$ cat src/rtl/fir_shift_add_pipe.sv
// Shift-and-add FIR: sum of enabled taps d[k] >> shift[k]; FIR_SAT_EN selects saturating vs wrapping output.
// Latency: sample accepted in cycle N appears on dataout with a one-cycle out_valid pulse during cycle N+2.
// Backpressure: none; one sample per cycle may be accepted, with holes marked by in_valid=0.
module fir_shift_add_pipe #(
    parameter int DATA_W  = 16,
    parameter int TAPS    = 5,
    parameter int SHIFT_W = 5
) (
    input  logic               clk,
    input  logic               rst,
    input  logic               clr,
    input  logic               in_valid,
    input  logic [DATA_W-1:0]  x,
    input  logic               coef_we,
    input  logic [3:0]         coef_addr,
    input  logic [SHIFT_W-1:0] coef_shift,
    input  logic               coef_tap_en,
    output logic               out_valid,
    output logic [DATA_W-1:0]  dataout,
    output logic               primed
);

    localparam int ACC_W = DATA_W + $clog2(TAPS);
    localparam int CNT_W = $clog2(TAPS + 1);

    logic [DATA_W-1:0]  d [TAPS];
    logic [SHIFT_W-1:0] shift_tab [TAPS];
    logic [TAPS-1:0]    en_tab;
    logic [CNT_W-1:0]   count;
    logic               s1_vld;
    logic [ACC_W-1:0]   sum;
    logic [DATA_W-1:0]  result;

    // Stage 1: delay line; a clr wins over a coincident sample, which is dropped.
    always_ff @(posedge clk) begin
        if (rst || clr) begin
            for (int k = 0; k < TAPS; k++) begin
                d[k] <= '0;
            end
            s1_vld <= 1'b0;
            count  <= '0;
        end else begin
            s1_vld <= in_valid;
            if (in_valid) begin
                d[0] <= x;
                for (int k = 1; k < TAPS; k++) begin
                    d[k] <= d[k-1];
                end
                if (count != CNT_W'(TAPS)) begin
                    count <= count + 1'b1;
                end
            end
        end
    end

    // Tap tables survive clr; addresses at or beyond TAPS match no entry.
    always_ff @(posedge clk) begin
        if (rst) begin
            for (int k = 0; k < TAPS; k++) begin
                shift_tab[k] <= SHIFT_W'(TAPS - k);
            end
            en_tab <= '1;
        end else if (coef_we) begin
            for (int k = 0; k < TAPS; k++) begin
                if (coef_addr == 4'(k)) begin
                    shift_tab[k] <= coef_shift;
                    en_tab[k]    <= coef_tap_en;
                end
            end
        end
    end

    always_comb begin
        sum = '0;
        for (int k = 0; k < TAPS; k++) begin
            if (en_tab[k] && ({{(32-SHIFT_W){1'b0}}, shift_tab[k]} < 32'(DATA_W))) begin
                sum = sum + ACC_W'(d[k] >> shift_tab[k]);
            end
        end
    end

`ifdef FIR_SAT_EN
    always_comb begin
        result = DATA_W'(sum);
        if (sum > ACC_W'({DATA_W{1'b1}})) begin
            result = '1;
        end
    end
`else
    always_comb begin
        result = DATA_W'(sum);
    end
`endif

    // Stage 2: result register holds its value between valid results.
    always_ff @(posedge clk) begin
        if (rst || clr) begin
            out_valid <= 1'b0;
            dataout   <= '0;
        end else begin
            out_valid <= s1_vld;
            if (s1_vld) begin
                dataout <= result;
            end
        end
    end

    assign primed = (count == CNT_W'(TAPS));

endmodule

$ cat config.mk
export PLATFORM = ihp-sg13g2
export DESIGN_NAME = fir_shift_add_pipe
export DESIGN_NICKNAME = d
export VERILOG_FILES = /design/src/rtl/fir_shift_add_pipe.sv
export SDC_FILE = /design/constraint.sdc
export NUM_CORES = 1
export LEC_CHECK = 0
export ABC_AREA = 1
export BUFFER_PORTS_ARGS = -buffer_cell sg13g2_buf_2
export CORE_ASPECT_RATIO = 0.5
export CORE_UTILIZATION = 30
export DETAILED_ROUTE_END_ITERATION = 10
export HOLD_SLACK_MARGIN = 0.15
export SETUP_SLACK_MARGIN = 0.1
export SLEW_MARGIN = 20
export SYNTH_ARGS = -nofsm -noshare
export SYNTH_HDL_FRONTEND = slang
export SYNTH_SLANG_ARGS = --single-unit
$ cat constraint.sdc
create_clock -name clk -period 3.41 [get_ports clk]
set_input_delay 0.682 -clock clk [delete_from_list [all_inputs] [get_ports clk]]
set_output_delay 0.682 -clock clk [all_outputs]
set_load 0.01 [all_outputs]
=== Word-level counts from Yosys, hierarchy flattened ===
Memories as Yosys holds them, arrays and structs flattened.
Index checks and enable logic that the tools add are counted.

* ROM bits: 0
* Bits of input ports: 31
* Latch bits: 0
* Memories: 2
* Register bits after elaboration: 26
* Memory bits (writable): 105
* Word-level logic and storage cells: 97
* Output and inout port bits: 18

* Shifts and indexed selects: 5
* Muxes and demuxes: 42
* $lt $le $gt $ge: 5
* Bitwise gates (word level): 10
* Divide/modulo/power cells: 0
* Add/subtract/negate cells: 5
* Equal/unequal tests: 6
* Reduce and logical (&&, ||, !) cells: 13
* $mul: 0

{| class="wikitable"
|+ Memory list
! name !! depth !! width !! read ports !! clocked after memory_dff !! wr ports !! line !! source
|-
| d || 5 || 16 || 5 || 0 || 5 || 26 || <nowiki>logic [DATA_W-1:0] d [TAPS];</nowiki>
|-
| shift_tab || 5 || 5 || 5 || 0 || 5 || 27 || <nowiki>logic [SHIFT_W-1:0] shift_tab [TAPS];</nowiki>
|}

{| class="wikitable"
|+ Operators with widths
! kind !! count
|-
| $mux 16 || 10
|-
| $shr 16x5->16 || 5
|-
| $add 16x16->16 || 4
|-
| $mux 1 || 27
|-
| $lt 5x5->1 const B || 5
|-
| $mux 5 || 5
|-
| $reduce_and 2->1 || 6
|-
| $or 1x1->1 || 10
|-
| $eq 4x2->1 const B || 2
|-
| $logic_and 1x1->1 || 5
|-
| $eq 4x1->1 const B || 1
|-
| $eq 4x3->1 const B || 1
|-
| $logic_not 4->1 || 1
|-
| $add 3x1->3 const B || 1
|-
| $eq 3x3->1 const B || 1
|-
| $ne 3x3->1 const B || 1
|-
| $logic_or 1x1->1 || 1
|}

=== Logic depth before layout (Yosys ltp) ===
Gate-level depths: netlist of the first run.
An unclocked memory read counts as a cell.

* Depth in word-level cells: 12
* Gate-level depth with buffers: 56
* Gate-level depth less buffers: 55

=== Least setup slack after synthesis of the first run ===
OpenSTA, ideal clock, no wires.

* Path kind: register -> register
* Start: memory shift_tab[0][0]
* End: register dataout[15]
* Required time: 3.292 ns
* Arrival time: 3.304 ns
* Cell stages (with the launch flop): 47
* Library setup time: 0.118 ns
* Setup slack: -0.011 ns
* Period minus slack after synthesis: 3.421 ns
* Buffers on the path: 4
* Cell sequence: dfrbpq_1 > buf_16 > inv_8 > buf_8 > nand2_1 > nand2_2 > a21o_1 > o21ai_1 > nand2_2 > xnor2_1 > inv_1 > nand2_2 > nand3_1 > nand3_1 > nand2_2 > xnor2_1 > nand2_2 > nand2_2 > [11 not listed] > nand3_1 > nand3_1 > nand2_2 > xnor2_1 > xor2_1 > nand2_1 > nand2_2 > a21oi_1 > nand2_2 > nand3_1 > nand2_2 > nand2_1 > nand2_2 > nand3_1 > nand2_2 > nand2_2 > nor2b_2 > nor2b_2

{| class="wikitable"
|+ RTL lines
! what !! line !! source
|-
| start, declared || 27 ||
|-
| end signal, assigned || 103 || <nowiki>dataout <= result;</nowiki>
|-
| end, declared || 19 || <nowiki>output logic [DATA_W-1:0] dataout,</nowiki>
|}

==> results.yml, run 1 <==
placement:
  place_inst: 2624
  placed_area_um2: 26900
  dp_hpwl_um: 43900
  place_congestion: 0.481
  port_buffers: 48
power:
  sw_frac_of_total: 0.217
  p_leak_nw: 2840
  seqPwrFrac: 0.366
  p_comb_frac: 0.146
  p_int_mw: 4.53
  p_clk_frac: 0.488
  irDropWorstVdd_v: 0.0104
  p_sw_mw: 1.25
  p_per_area_nw_per_um2: 192
  p_total_mw: 5.78
detailed_routing:
  vias: 14700
  routed_wl_um: 54900
  drt_iter0_drc: 1031
  wl_per_cell_um: 19.9
  drtPass1Iterations: 5
  drc: 0
  ant_nets: 0
  viasPerCell: 5.34
cts:
  clock_path_buffers: 3
  cts_buffers: 49
  cts_tree: "done"
  root_buffer: "buf_16"
  clock_sinks: 131
  htreeDepth: 5
  clk_pin_slew_worst_paths_ps: 20
  clkLatencyLatePin_ps: 290
worst_hold_path:
  min_delay_path_depth: 2
  min_to: "d[0][69]$_SDFFCE_PN0P_"
  hp-class: "register to register"
  hp-start: "d[0][69]$_SDFFCE_PN0P_"
cells_and_area:
  num_antenna_cells: 0
  fin_nets: 2785
  drive_gt1_frac: 0.144
  fin_util: 0.413
  design_area_um2: 30100
  syn_to_final_growth_pct: 34.5
  final_cells: 2756
sta:
  worstMarginPinSlew_ps: 447
  fin_crit_sh: 1.15
  max_freq_mhz: 255
  hold_ws_ps: 287
  clock_skew_ps: 5.22
  hold_viol: 0
  worst_slack_ps: -517
  drv_fanout: 1
  final-max-slew-violation-count: 0
  setup-violations-final: 8
  period_needed_ps: 3930
  max_slew_margin: 0.822
  rsz0062_at_grt: "yes"
global_routing:
  grt_usage: 0.0747
  grt_antenna_before_repair: 0
  busiest_layer: "Metal2"
  grt_use_metal3: 0.112
  gr-usage-metal4: 0.00213
  grt_overflow_total: 0
  grt_pass1_wl_um: 86900
  grt_max_degree: 17
  grt_use_metal2: 0.193
  grt_pass1_vias: 14300
critical_path:
  cp_slowest_stage_delay_ps: 240
  cp-end-kind: "register"
  crit_fanout: 6
  rr_worst_depth: 49
  crit_slowest_cell: "dfrbpq_2"
  reg2reg_slack_ps: -520
  crit_type: "register to register"
  r2r-start: "shift_tab[0][0]$_DFFE_PP_"
  crit_top_cell: "buf_1"
  r2r_end: "dataout[6]$_SDFFE_PP0P_"
  start_kind: "register"
  crit_required_ps: 3570
  arrival_ps: 4090
synthesis:
  ys_ff_latch: 131
  avgSynthCellArea_um2: 11.1
  yosysWarnings: 1
  synth_area_um2: 22400
  yosysSeqAreaShare: 0.286
  synthCells: 2023
  ys_types: 35
floorplanning:
  die_h_um: 228
  die_w_um: 421
  die_area_um2: 96200
  rows: 50
  initial_core_util: 0.307
  io_pins: 49
  fp.coreArea_um2: 72900
  taps: 0
status:
  status: "finished with violations"
  violations: "fanout limit, setup timing"
run:
  drv_cap: 0
[sequential cells by signal (all words and copies together), names as in the netlist]
signal / flops
out_valid: 1
en_tab: 5
d: 80
count: 3
shift_tab: 25
s1_vld: 1
dataout: 16
[cells in the mapped netlist, drive strengths merged]
cell	n	share of area
nor3	21	0.0095
nand3b	6	0.0034
nand2	646	0.23
nand4	4	0.0019
a21oi	126	0.053
nand3	221	0.089
and2	8	0.0032
nor2b	26	0.011
dfrbpq	131	0.29
xor2	7	0.0045
or2	2	0.00081
o21ai	221	0.089
inv	246	0.062
nand2b	61	0.026
mux2	10	0.0081
xnor2	32	0.021
tiehi	1	0.00032
buf	100	0.048
and3	2	0.0011
a21o	9	0.0051
nor2	140	0.047
a22oi	3	0.0015
[final cells by class]
class | count | area [µm²]
Clock buffer | 50 | 2230
Timing Repair Buffer | 650 | 5260
Fill cell | 4724 | 42800
Sequential cell | 131 | 6420
Inverter | 246 | 1390
Multi-Input combinational cell | 1545 | 13900
Clock inverter | 3 | 16.3
Tie cell | 131 | 951
[critical path: cells and delay by family (launching register included)]
kind,cells,cell delay (ps)
AOI/OAI and AO/OA,6,520
buffers and inverters,19,1330
DFF,1,240
and+or+nand+nor,24,1750
[how the worst max path moves through the flow]
stage | start | to | slack, ps
global route | shift_tab[0][0]$_DFFE_PP_ | dataout[15]$_SDFFE_PP0P_ | -860
finish | shift_tab[0][0]$_DFFE_PP_ | dataout[6]$_SDFFE_PP0P_ | -520
floorplan | shift_tab[0][0]$_DFFE_PP_ | dataout[15]$_SDFFE_PP0P_ | 20
CTS | shift_tab[0][5]$_DFFE_PP_ | dataout[15]$_SDFFE_PP0P_ | -350
global placement | shift_tab[0][5]$_DFFE_PP_ | dataout[15]$_SDFFE_PP0P_ | -400
detailed placement | shift_tab[0][5]$_DFFE_PP_ | dataout[15]$_SDFFE_PP0P_ | -440
[power by group through the flow]
stage	logic [mW]	registers, mW	clock network (mW)
2_1_floorplan	0.494	2.12	0
3_3_place_gp	0.744	2.13	0
3_5_place_dp	0.758	2.13	0
4_1_cts	0.800	2.11	2.84
5_1_grt	0.947	2.12	2.93
6_report	0.845	2.11	2.82
[cells in the final DEF, fill, tap and decap left out, types with 9 or more instances in the layout]
cell and instances:
nor2_1 117, nor3_1 17, a21oi_1 106, tiehi 131, buf_2 79, nor2_2 23
a21oi_2 20, a21o_1 9, buf_1 549, nand2_1 479, o21ai_1 221, nand2b_1 55
nor2b_1 18, mux2_1 10, nand3_1 221, dfrbpq_1 129, xnor2_1 32, nand2_2 167
buf_8 15, buf_16 52, inv_1 234, inv_2 12
[through the flow]
| stage | TNS [ps] | worst slack (ps) |
|---|---|---|
| 4_1_cts | -1420 | -350 |
| 3_3_place_gp | -1700 | -399 |
| 2_1_floorplan | 0 | 21.5 |
| 5_1_grt | -6580 | -855 |
| 6_report | -3020 | -517 |
| 3_5_place_dp | -2060 | -439 |
[cell families (layout without fill, tap and decap cells)]
logic type      after synthesis  count (layout)  synth area share
flops                       131             131             0.286
buf+inv                     346             949             0.110
simple gates               1137            1137             0.421
xor+xnor                     39              39            0.0253
compound gates              359             359             0.149
mux                          10              10           0.00810
other cells                   1             131          0.000324
[routing by layer]
layer	wire [µm]	up-vias
Metal5	0	-
Metal4	2530	0
Metal3	22500	404
Metal2	29900	6445
Metal1	-	7881
[timing repair]
item	CTS	global route
hold buffers	0	0
setup buffers	49	30
pin swaps	68	40
cloned	0	0
endpoints found under the setup margin	9	11
gates resized for setup	65	39
No activity file was read; power rests on OpenSTA's default activity.
==> inputs of run 2 (changes only) <==
Clock period 3.41 ns to 4.55 ns, I/O delays scaled along.
==> results.yml, run 2 (synthesis results as in run 1) <==
cts:
  htreeDepth: 5
  clock_path_buffers: 3
  cts_tree: "done"
  cts_hold_buf: 0
  clk_pin_slew_worst_paths_ps: 20
  root_buffer: "buf_16"
  clock_sinks: 131
  clkLatencyLatePin_ps: 290
  cts_buffers: 49
detailed_routing:
  routed_wl_um: 49800
  drt_iter0_drc: 789
  viasPerCell: 5.72
  vias: 13000
  drtPass1Iterations: 5
  metal2_length_um: 26600
  wl_per_cell_um: 22.0
  highest_layer: "Metal4"
  wl_metal4_um: 2050
  wl_metal3_um: 21100
  drc: 0
  ant_nets: 0
sta:
  max_freq_mhz: 246
  fin_setup_tns_ps: 0
  worstMarginPinSlew_ps: 560
  drv_fanout: 1
  final-max-slew-violation-count: 0
  max_slew_margin: 0.777
  hold_viol: 0
  rsz0062_at_grt: "no"
  period_needed_ps: 4060
  clock_skew_ps: 9.06
  setup-violations-final: 0
  fin_crit_sh: 0.893
status:
  violations: "fanout limit"
  status: "finished with violations"
placement:
  place_inst: 2208
  port_buffers: 48
  place_congestion: 0.457
  dp_hpwl_um: 41000
global_routing:
  grt_overflow_total: 0
  grt_pass1_vias: 12500
  grt_usage: 0.0676
  grt_antenna_before_repair: 0
  grt_pass1_wl_um: 78200
  grt_max_degree: 17
cells_and_area:
  fin_nets: 2296
  drive_gt1_frac: 0.121
  num_antenna_cells: 0
  final_common_cell: "nand2_1"
  largest_register_ffs: 80
  final_cells: 2266
  final_cell_mix: "nand2_1, inv_1, o21ai_1, nand3_1, tiehi"
  top_register: "d"
  top_regs: "d (80), shift_tab (25), dataout (16)"
  syn_to_final_growth_pct: 15.3
critical_path:
  cp_slowest_stage_delay_ps: 220
  cp-end-kind: "register"
  arrival_ps: 4230
  start_kind: "register"
  crit_family: "simple AND/OR/NAND/NOR gates"
  reg2reg_slack_ps: 490
  cp-startpoint: "shift_tab[0][5]$_DFFE_PP_"
  r2r-start: "shift_tab[0][5]$_DFFE_PP_"
  crit_slowest_cell: "dfrbpq_2"
  crit_buf_inv: 6
  crit_top_cell: "nand2_2"
  crit_type: "register to register"
  crit_required_ps: 4720
  crit_fanout: 8
floorplanning:
  taps: 0
  die_area_um2: 96200
  die_w_um: 421
  io_pins: 49
  rows: 50
  fp.coreArea_um2: 72900
  die_h_um: 228
  initial_core_util: 0.307
worst_hold_path:
  hp-class: "register to register"
  hp-start: "d[0][79]$_SDFFCE_PN0P_"
power:
  p_leak_nw: 3050
  p_per_area_nw_per_um2: 161
  irDropWorstVdd_v: 0.00894
run:
  drv_cap: 0
## run 2: cell count changes in the layout (fill, tap and decap cells not counted), sizes merged
cell	change
buf	-490
## run 2: where the power goes
part | switching (mW) | internal [mW] | total (mW)
sequential | 0.0136 | 1.57 | 1.59
clock | 0.544 | 1.56 | 2.11
combinational | 0.312 | 0.157 | 0.470
total | 0.870 | 3.29 | 4.16
## run 2: repair_timing
action,in CTS,in global routing
endpoints found under the setup margin,0,4
setup buffers,0,6
resized for setup,0,20
## run 2: per-stage QoR
stage          utilization  instance area [µm²]  total power, mW  hold slack (ps)  setup slack, ps
6_report             0.354                25800             4.16              286              488
5_1_grt              0.354                25800             4.30              311              105
4_1_cts              0.353                25700             4.17              291              310
3_5_place_dp         0.322                23500             2.06              285              329
3_3_place_gp         0.322                23500             2.05              281              476
2_1_floorplan            -                23300             1.96              266             1130
## run 2: path summary, 6_finish.rpt
path | endpoint | cells after the start
worst max-delay path | dataout[15]$_SDFFE_PP0P_ | 44
worst min-delay path | d[0][79]$_SDFFCE_PN0P_ | 2
worst max register to register | dataout[15]$_SDFFE_PP0P_ | 44
worst min register to register | d[0][79]$_SDFFCE_PN0P_ | 2
## run 2: layer usage
| metal | GRT usage | vias to the layer above |
|---|---|---|
| Metal1 | - | 6884 |
| Metal2 | 0.172 | 5758 |
| Metal3 | 0.104 | 311 |
| Metal4 | 0.00124 | 0 |
| Metal5 | 0 | - |
## run 2: final cells by class
class,count,area [µm²]
fill,4930,47100
clock buffer,49,2220
clock inverter,3,16.3
tie,131,951
multi-input combinational,1545,13500
inverter,246,1390
timing repair buffer,161,1290
sequential,131,6420
## run 2: worst register-to-register path, delay by kind of cell, from the launching register on
family | cells | stage delay [ps]
AO/OA/AOI/OAI | 2 | 220
buffers and inverters | 6 | 560
flip-flops | 1 | 220
XOR/XNOR | 2 | 280
AND/OR/NAND/NOR | 34 | 2640
